### config.mk
export PLATFORM = asap7
export DESIGN_NAME = paddle_ctrl_flat
export DESIGN_NICKNAME = d
export VERILOG_FILES = /design/src/rtl/pong_pkg.sv /design/src/rtl/paddle_ctrl_if.sv /design/src/rtl/paddle_ctrl_key_repeat.sv /design/src/rtl/paddle_ctrl.sv /design/src/flat_wrapper.sv
export SDC_FILE = /design/constraint.sdc
export NUM_CORES = 1
export LEC_CHECK = 0
export ABC_CLOCK_PERIOD_IN_PS = 490
export CORE_ASPECT_RATIO = 1.4
export CORE_MARGIN = 2
export CORE_UTILIZATION = 50
export CORNER = TC
export DETAILED_ROUTE_END_ITERATION = 8
export DONT_BUFFER_PORTS = 1
export PLACE_DENSITY_LB_ADDON = 0.05
export SYNTH_ARGS = -nofsm -noshare
export SYNTH_HDL_FRONTEND = slang
export SYNTH_SLANG_ARGS = --single-unit
export TNS_END_PERCENT = 5
### constraint.sdc
# times in ps, capacitances in fF
create_clock -name clk -period 490 [get_ports clk]
set_clock_uncertainty 10 [all_clocks]
set_input_delay 147 -clock clk [delete_from_list [all_inputs] [get_ports clk]]
set_output_delay 147 -clock clk [all_outputs]
set_load 1 [all_outputs]
### src/rtl/pong_pkg.sv
// Shared types for the paddle controller: key direction and auto-repeat FSM states.
package pong_pkg;

  typedef enum logic [1:0] {
    DIR_NONE = 2'd0,
    DIR_UP   = 2'd1,
    DIR_DOWN = 2'd2
  } dir_t;

  typedef enum logic [1:0] {
    ST_IDLE   = 2'd0,
    ST_HOLD   = 2'd1,
    ST_REPEAT = 2'd2
  } rep_state_t;

  // Both keys pressed together cancel out.
  function automatic dir_t decode_dir(input logic up, input logic down);
    if (up && !down)      return DIR_UP;
    else if (down && !up) return DIR_DOWN;
    else                  return DIR_NONE;
  endfunction

endpackage

### src/rtl/paddle_ctrl_if.sv
// Key/width requests in, paddle occupancy and position status out.
interface paddle_ctrl_if #(
  parameter int FIELD = 16,
  parameter int MAX_W = 8
) ();
  localparam int WB = $clog2(MAX_W + 1);
  localparam int PB = $clog2(FIELD);

  logic [WB-1:0]    width;
  logic             up;
  logic             down;
  logic [FIELD-1:0] paddle_o;
  logic [PB-1:0]    pos_o;
  logic             at_top;
  logic             at_bottom;

  modport master (
    output width, up, down,
    input  paddle_o, pos_o, at_top, at_bottom
  );

  modport slave (
    input  width, up, down,
    output paddle_o, pos_o, at_top, at_bottom
  );
endinterface

### src/rtl/paddle_ctrl_key_repeat.sv
// Typematic key repeat: one step on press, a second after DELAY cycles, then one every RATE.
//
// state     | meaning
// ----------+------------------------------------------------------
// ST_IDLE   | no key held; a new direction steps at once
// ST_HOLD   | first step taken, counting towards the initial delay
// ST_REPEAT | auto-repeating, one step every RATE cycles
module key_repeat
  import pong_pkg::*;
#(
  parameter int DELAY = 8,
  parameter int RATE  = 2
) (
  input  logic clk,
  input  logic reset_n,
  input  dir_t dir,
  output logic step,
  output dir_t step_dir
);

  localparam int CMAX = (DELAY > RATE) ? DELAY : RATE;
  localparam int CW   = $clog2(CMAX + 1);

  rep_state_t    state;
  dir_t          ldir;
  logic [CW-1:0] cnt;

  logic hold_done;
  logic rate_done;

  assign hold_done = (cnt == CW'(DELAY - 1));
  assign rate_done = (cnt == CW'(RATE - 1));

  // Strobe is combinational so the first step lands on the edge the key is first seen.
  always_comb begin
    step     = 1'b0;
    step_dir = dir;
    case (state)
      ST_IDLE:   step = (dir != DIR_NONE);
      ST_HOLD:   step = (dir == ldir) && hold_done;
      ST_REPEAT: step = (dir == ldir) && rate_done;
      default:   step = 1'b0;
    endcase
  end

  always_ff @(posedge clk) begin
    if (!reset_n) begin
      state <= ST_IDLE;
      ldir  <= DIR_NONE;
      cnt   <= '0;
    end else begin
      case (state)
        ST_IDLE: begin
          if (dir != DIR_NONE) begin
            ldir  <= dir;
            cnt   <= '0;
            state <= ST_HOLD;
          end
        end
        ST_HOLD: begin
          if (dir != ldir) begin
            ldir  <= DIR_NONE;
            cnt   <= '0;
            state <= ST_IDLE;
          end else if (hold_done) begin
            cnt   <= '0;
            state <= ST_REPEAT;
          end else begin
            cnt <= cnt + CW'(1);
          end
        end
        ST_REPEAT: begin
          if (dir != ldir) begin
            ldir  <= DIR_NONE;
            cnt   <= '0;
            state <= ST_IDLE;
          end else if (rate_done) begin
            cnt <= '0;
          end else begin
            cnt <= cnt + CW'(1);
          end
        end
        default: begin
          ldir  <= DIR_NONE;
          cnt   <= '0;
          state <= ST_IDLE;
        end
      endcase
    end
  end

endmodule

### src/rtl/paddle_ctrl.sv
// Paddle position/width register and occupancy mask, stepped by the key_repeat strobe.
module paddle_ctrl
  import pong_pkg::*;
#(
  parameter int FIELD = 16,
  parameter int MAX_W = 8,
  parameter int DELAY = 8,
  parameter int RATE  = 2
) (
  input  logic          clk,
  input  logic          reset_n,
  paddle_ctrl_if.slave  bus
);

  localparam int WB = $clog2(MAX_W + 1);
  localparam int PB = $clog2(FIELD);
  localparam int SW = $clog2(FIELD + 1) + 1;

  logic [WB-1:0] w_eff;
  logic [WB-1:0] w_q;
  logic [PB-1:0] pos_q;
  logic [SW-1:0] end_eff;
  logic [SW-1:0] span;
  logic          step;
  dir_t          step_dir;

  always_comb begin
    w_eff = bus.width;
    if (bus.width == '0)              w_eff = WB'(1);
    else if (bus.width > WB'(MAX_W))  w_eff = WB'(MAX_W);
  end

  assign end_eff = SW'(pos_q) + SW'(w_eff);
  assign span    = SW'(FIELD) - SW'(w_eff);

  key_repeat #(
    .DELAY (DELAY),
    .RATE  (RATE)
  ) u_key_repeat (
    .clk      (clk),
    .reset_n  (reset_n),
    .dir      (decode_dir(bus.up, bus.down)),
    .step     (step),
    .step_dir (step_dir)
  );

  // A width increase that would push the paddle past the bottom wins over any step.
  always_ff @(posedge clk) begin
    w_q <= w_eff;
    if (!reset_n) begin
      pos_q <= PB'(span >> 1);
    end else if (end_eff > SW'(FIELD)) begin
      pos_q <= PB'(span);
    end else if (step) begin
      if (step_dir == DIR_UP && pos_q != '0)
        pos_q <= pos_q - PB'(1);
      else if (step_dir == DIR_DOWN && end_eff < SW'(FIELD))
        pos_q <= pos_q + PB'(1);
    end
  end

  assign bus.paddle_o  = (~({FIELD{1'b1}} << w_q)) << pos_q;
  assign bus.pos_o     = pos_q;
  assign bus.at_top    = (pos_q == '0);
  assign bus.at_bottom = ((SW'(pos_q) + SW'(w_q)) == SW'(FIELD));

endmodule

### src/flat_wrapper.sv
// flat-port wrapper written by rule: the top's interface ports become plain ports
module paddle_ctrl_flat import pong_pkg::*;
#(
  parameter int FIELD = 16,
  parameter int MAX_W = 8,
  parameter int DELAY = 8,
  parameter int RATE  = 2
)
  (clk, reset_n, bus_width, bus_up, bus_down, bus_paddle_o, bus_pos_o, bus_at_top, bus_at_bottom);
  paddle_ctrl_if #(.FIELD(FIELD), .MAX_W(MAX_W)) bus_i ();
  input  logic clk;
  input  logic reset_n;
  input wire logic [$bits(bus_i.width)-1:0] bus_width;
  input wire logic [$bits(bus_i.up)-1:0] bus_up;
  input wire logic [$bits(bus_i.down)-1:0] bus_down;
  output wire logic [$bits(bus_i.paddle_o)-1:0] bus_paddle_o;
  output wire logic [$bits(bus_i.pos_o)-1:0] bus_pos_o;
  output wire logic [$bits(bus_i.at_top)-1:0] bus_at_top;
  output wire logic [$bits(bus_i.at_bottom)-1:0] bus_at_bottom;
  assign bus_i.width = bus_width;
  assign bus_i.up = bus_up;
  assign bus_i.down = bus_down;
  assign bus_paddle_o = bus_i.paddle_o;
  assign bus_pos_o = bus_i.pos_o;
  assign bus_at_top = bus_i.at_top;
  assign bus_at_bottom = bus_i.at_bottom;
  paddle_ctrl #(.FIELD(FIELD), .MAX_W(MAX_W), .DELAY(DELAY), .RATE(RATE)) u_core (.clk(clk), .reset_n(reset_n), .bus(bus_i));
endmodule
**Word level (Yosys, flattened, before mapping)**

Index checks and enable logic that the tools add are counted.
Widths: inputs -> output; s select.

- $add $sub $neg: 6
- Order comparisons: 3
- Equality and inequality tests: 15
- Shift-type cells: 2
- Multiplexer cells: 23
- Bitwise logic cells: 1
- Reductions and logical operators: 17

Operators with widths:

| kind | number |
|---|---|
| $mux 4 | 12 |
| $not 16->16 | 1 |
| $shl 16x4->16 | 1 |
| $shl 16x4->16 const A | 1 |
| $mux 2 | 7 |
| $pmux 4 s3 | 1 |
| $add 4x4->5 | 2 |
| $add 4x1->4 const B | 2 |
| $logic_not 4->1 | 2 |
| $eq 6x5->1 const B | 1 |
| $gt 6x5->1 const B | 1 |
| $logic_and 1x1->1 | 6 |
| $lt 6x5->1 const B | 1 |
| $pmux 2 s3 | 1 |
| $sub 5x4->5 const A | 1 |
| $eq 2x1->1 const B | 2 |
| $eq 2x2->1 const B | 2 |
| $eq 4x1->1 const B | 1 |
| $eq 4x3->1 const B | 1 |
| $gt 4x4->1 const B | 1 |
| $ne 2x2->1 const B | 2 |
| $ne 4x1->1 const B | 1 |
| $pmux 2 s2 | 1 |
| $reduce_and 2->1 | 2 |
| 13 further kinds | 14 |

- Bits in registers: 16
- Input bits: 8

**Longest topological paths before layout**

- Depth after elaboration: 11
- Mapped depth: 9

**By module**

Synthesis repeated with hierarchy kept, for this count alone.

- Cell total of the unflattened synthesis: 271
- Area, all modules: 29.743 sq um

Modules (own cells, without submodules):

| module | instances | cells an instance | area each (sq um) | sequential area each (sq um) |
|---|---|---|---|---|
| paddle_ctrl | 1 | 196 | 21.010 | 2.333 |
| key_repeat | 1 | 75 | 8.733 | 2.333 |

**Worst setup path before layout**

Ideal clock, no wire load.

- Path kind: register -> output
- Start: register u_core.pos_q[0] (netlist: u_core.bus.pos_o[0])
- End: output port bus_at_bottom
- Data arrival time: 262.6 ps
- Data required time: 333.0 ps
- Setup slack: 70.4 ps
- Stages on the path, launching flop included: 9
- Buffers on the path: 2
- Path through: DFFHQNx1 > BUFx3 > OR2x2 > MAJx2 > MAJx2 > NAND2x1 > AO221x1 > BUFx2 > OA211x2

- Longest elaborated chain between the ends: 2

Ends and longest elaborated chain:

| element | RTL line | text |
|---|---|---|
| start: declaration | paddle_ctrl.sv:21 | `logic [PB-1:0] pos_q;` |
| start signal: assignment | paddle_ctrl.sv:51 | `pos_q <= PB'(span >> 1);` |
| start signal: assignment | paddle_ctrl.sv:53 | `pos_q <= PB'(span);` |
| start signal: assignment | paddle_ctrl.sv:56 | `pos_q <= pos_q - PB'(1);` |
| $add 4x4->5 | paddle_ctrl.sv:65 | `assign bus.at_bottom = ((SW'(pos_q) + SW'(w_q)) == SW'(FIELD));` |
| $eq 6x5->1 | paddle_ctrl.sv:65 |  |
| end: declaration | flat_wrapper.sv:19 | `output wire logic [$bits(bus_i.at_bottom)-1:0] bus_at_bottom;` |

No other way between the ends.

**Worst setup path in the final report**

- Start: register u_core.w_q[1]
- End: output port bus_at_bottom

- Longest elaborated chain between the ends: 2

Ends and longest elaborated chain:

| element | RTL line | text |
|---|---|---|
| start: declaration | paddle_ctrl.sv:20 | `logic [WB-1:0] w_q;` |
| start signal: assignment | paddle_ctrl.sv:49 | `w_q <= w_eff;` |
| $add 4x4->5 | paddle_ctrl.sv:65 |  |
| $eq 6x5->1 | paddle_ctrl.sv:65 |  |

No other way between the ends.

==> flow_summary.yaml <==
outcome:
  outcome: "completed"
detailed_routing:
  wl_microns: 558
  drtPass1Iterations: 4
  drc: 0
  drt_iter0_drc: 41
  via_per_inst: 6.59
  ant_nets: 0
  num_vias: 2037
  wire_per_inst_microns: 1.81
power:
  switching_share_pct: 42.1
  p_switching_mw: 0.0845
  p_seq_share_pct: 26.2
  p_clk_share_pct: 11.8
  cellPowerDensity_nw_per_um2: 7020
  intPower_mw: 0.116
  ir_worst_vdd_v: 0.00122
  total_power_mw: 0.201
  p_leak_nw: 23.9
  comb_power_share_pct: 62.0
cells_and_area:
  final_util_pct: 55.5
  finalNetCount: 256
  antenna_cells: 0
  syn_to_final_growth_pct: 5.09
  final_common_cell: "AND2x2"
  final_cell_mix: "AND2x2 (30), AO21x1 (29), INVx1 (19)"
  final_area_sq_um: 28.6
  stdcell_count: 309
  drive_gt1_share_pct: 36.8
worst_hold_path:
  whs_path_depth: 2
  hp-class: "reg -> reg"
critical_path:
  path_class: "reg -> out"
  critical-path-top-delay-family: "flip-flops"
  path_max_fanout: 12
  worstPathArrival_ps: 317
  worst_path_max_delay_cell: "DFFHQNx1"
  critPathLaunchType: "flop"
  end_kind: "output port"
  path_cells: "MAJx2 > MAJx2 > NAND2x1 > AO221x1 > OA211x2"
  cpPeakStageDelay_ps: 95
  r2r_cells: 8
  path_buf_inv: 0
  crit_path_frequent_cell: "MAJx2"
  cp_num_cells: 5
  required_ps: 333
clocking:
  ctsRootBufferMaster: "BUFx2"
  hold_buffers: 0
  cts_buffers: 3
  insertion_delay_ps: 46
  cts_setup_buffers: 0
  cts_sinks: 16
  ctsResizeCount: 0
  tritoncts: "done"
  htree_levels: 1
  clkTransAtPathRegs_ps: 32
  clock_path_buffers: 2
timing:
  final_hold_viol_count: 0
  fin_hold_ws_ps: 61.6
  tightest_slew_ps: 123
  fmax_mhz: 2110
  fin_ws_ps: 15.9
  layout_min_cycle_time_ps: 474
  rsz0062_at_grt: "false"
  tns_ps: 0
  min_period_over_period_pct: 96.8
  maxSlewViolCount: 0
  relSlewSlack_pct: 61.7
  setup_viol: 0
job:
  maxCapViolCount: 0
placed_design:
  port_buffers: 0
  dp_cells: 305
  dp_slack_ps: 69.8
  place_congestion: 0.539
  place_area_sq_um: 28.2
  dpl.hpwl_microns: 460
logic_synthesis:
  synth_area_sq_um: 27.2
  yosysWarnings: 1
  yosysSeqAreaShare_pct: 17.2
  syn_nets: 260
  synth-seq-cells: 16
  syn_area_per_cell_sq_um: 0.108
  synth_cell_types: 36
  syn_inst: 252
floorplan:
  dieHeight_microns: 12.7
  rows: 31
  core_area_sq_um: 51.5
  initial_utilization_pct: 52.8
  num_io_pins: 30
  die_x_microns: 10.2
  dieArea_sq_um: 130
global_route:
  grt_max_degree: 25
  grt_pass1_wl_microns: 893
  grt_util_all_layers_pct: 5.22
  grt_pass1_vias: 1825
  overflow: 0
[layer usage]
metal  vias to the layer above  global-route usage, %  wire length [microns]
M2                        1077                   10.9                    214
M4                          11                   2.01                     51
M5                           0                   1.19                     13
M1                         864                      -                      -
M7                           -                      0                      0
M3                          85                   11.0                    278
M6                           0                      0                      0
[worst paths after layout]
path,slack (ps),end,startpoint
setup reg to reg,120,u_core.bus.pos_o[0],u_core.bus.pos_o[3]
setup / recovery,16,bus_at_bottom,u_core.w_q[1]
hold reg to reg,62,u_core.u_key_repeat.ldir[0],u_core.u_key_repeat.ldir[0]
hold / removal,62,u_core.u_key_repeat.ldir[0],u_core.u_key_repeat.ldir[0]
[power groups by stage]
stage               Sequential, mW  Combinational (mW)  Clock, mW
detailed placement          0.0543               0.126          0
global route                0.0531               0.132     0.0252
finish                      0.0525               0.124     0.0236
global placement            0.0543               0.126          0
CTS                         0.0526               0.126     0.0236
floorplan                   0.0491               0.120          0
[final cells by class]
cell class / count / area, sq um
Fill cell: 317 / 22.9
Multi-Input combinational cell: 195 / 19.8
Sequential cell: 16 / 4.67
Tap cell: 62 / 1.81
Inverter: 25 / 1.33
Timing Repair Buffer: 7 / 0.612
Clock buffer: 4 / 0.335
[worst reg2reg max path: cells and delay by family (launching register included)]
family          cells  stage delay (ps)
compound gates      3               84
buf+inv             1               55
flops               1               83
simple gates        4              139
[registers in the layout, indices dropped and copies added (netlist names)]
| signal | count |
|---|---|
| u_core.bus.pos_o | 4 |
| u_core.u_key_repeat.cnt | 4 |
| u_core.w_q | 4 |
| u_core.u_key_repeat.ldir | 2 |
| u_core.u_key_repeat.state | 2 |
[synth_stat cells (all sizes together)]
library cell / instances / share of area (%)
OR2: 6 / 1.9
OA21: 15 / 5.6
AO221: 4 / 2.1
NAND3: 2 / 1.2
AO22: 3 / 1.4
AND4: 5 / 1.9
INV: 25 / 4.9
NOR2: 15 / 4.8
XNOR2: 7 / 4.2
OAI22: 1 / 0.54
AOI21: 3 / 1.3
DFFHQN: 16 / 17
OAI21: 8 / 3.4
OR4: 3 / 1.2
AO21: 31 / 10
AND3: 13 / 4.2
NAND2: 14 / 4.5
BUF: 16 / 5.0
XOR2: 1 / 0.59
AND2: 31 / 10
MAJ: 5 / 2.4
AO32: 5 / 2.1
OA211: 8 / 3.4
OR3: 11 / 3.5
AOI22: 4 / 2.1
[kinds of logic after synthesis]
group	share of synthesized area [%]
adders and majority gates	2.41
buffers and inverters	9.92
AOI/OAI and AO/OA	32.3
DFF	17.2
and+or+nand+nor	33.4
xor gates and xnor gates	4.83
Note: power is estimated with default switching activity, not from simulation.
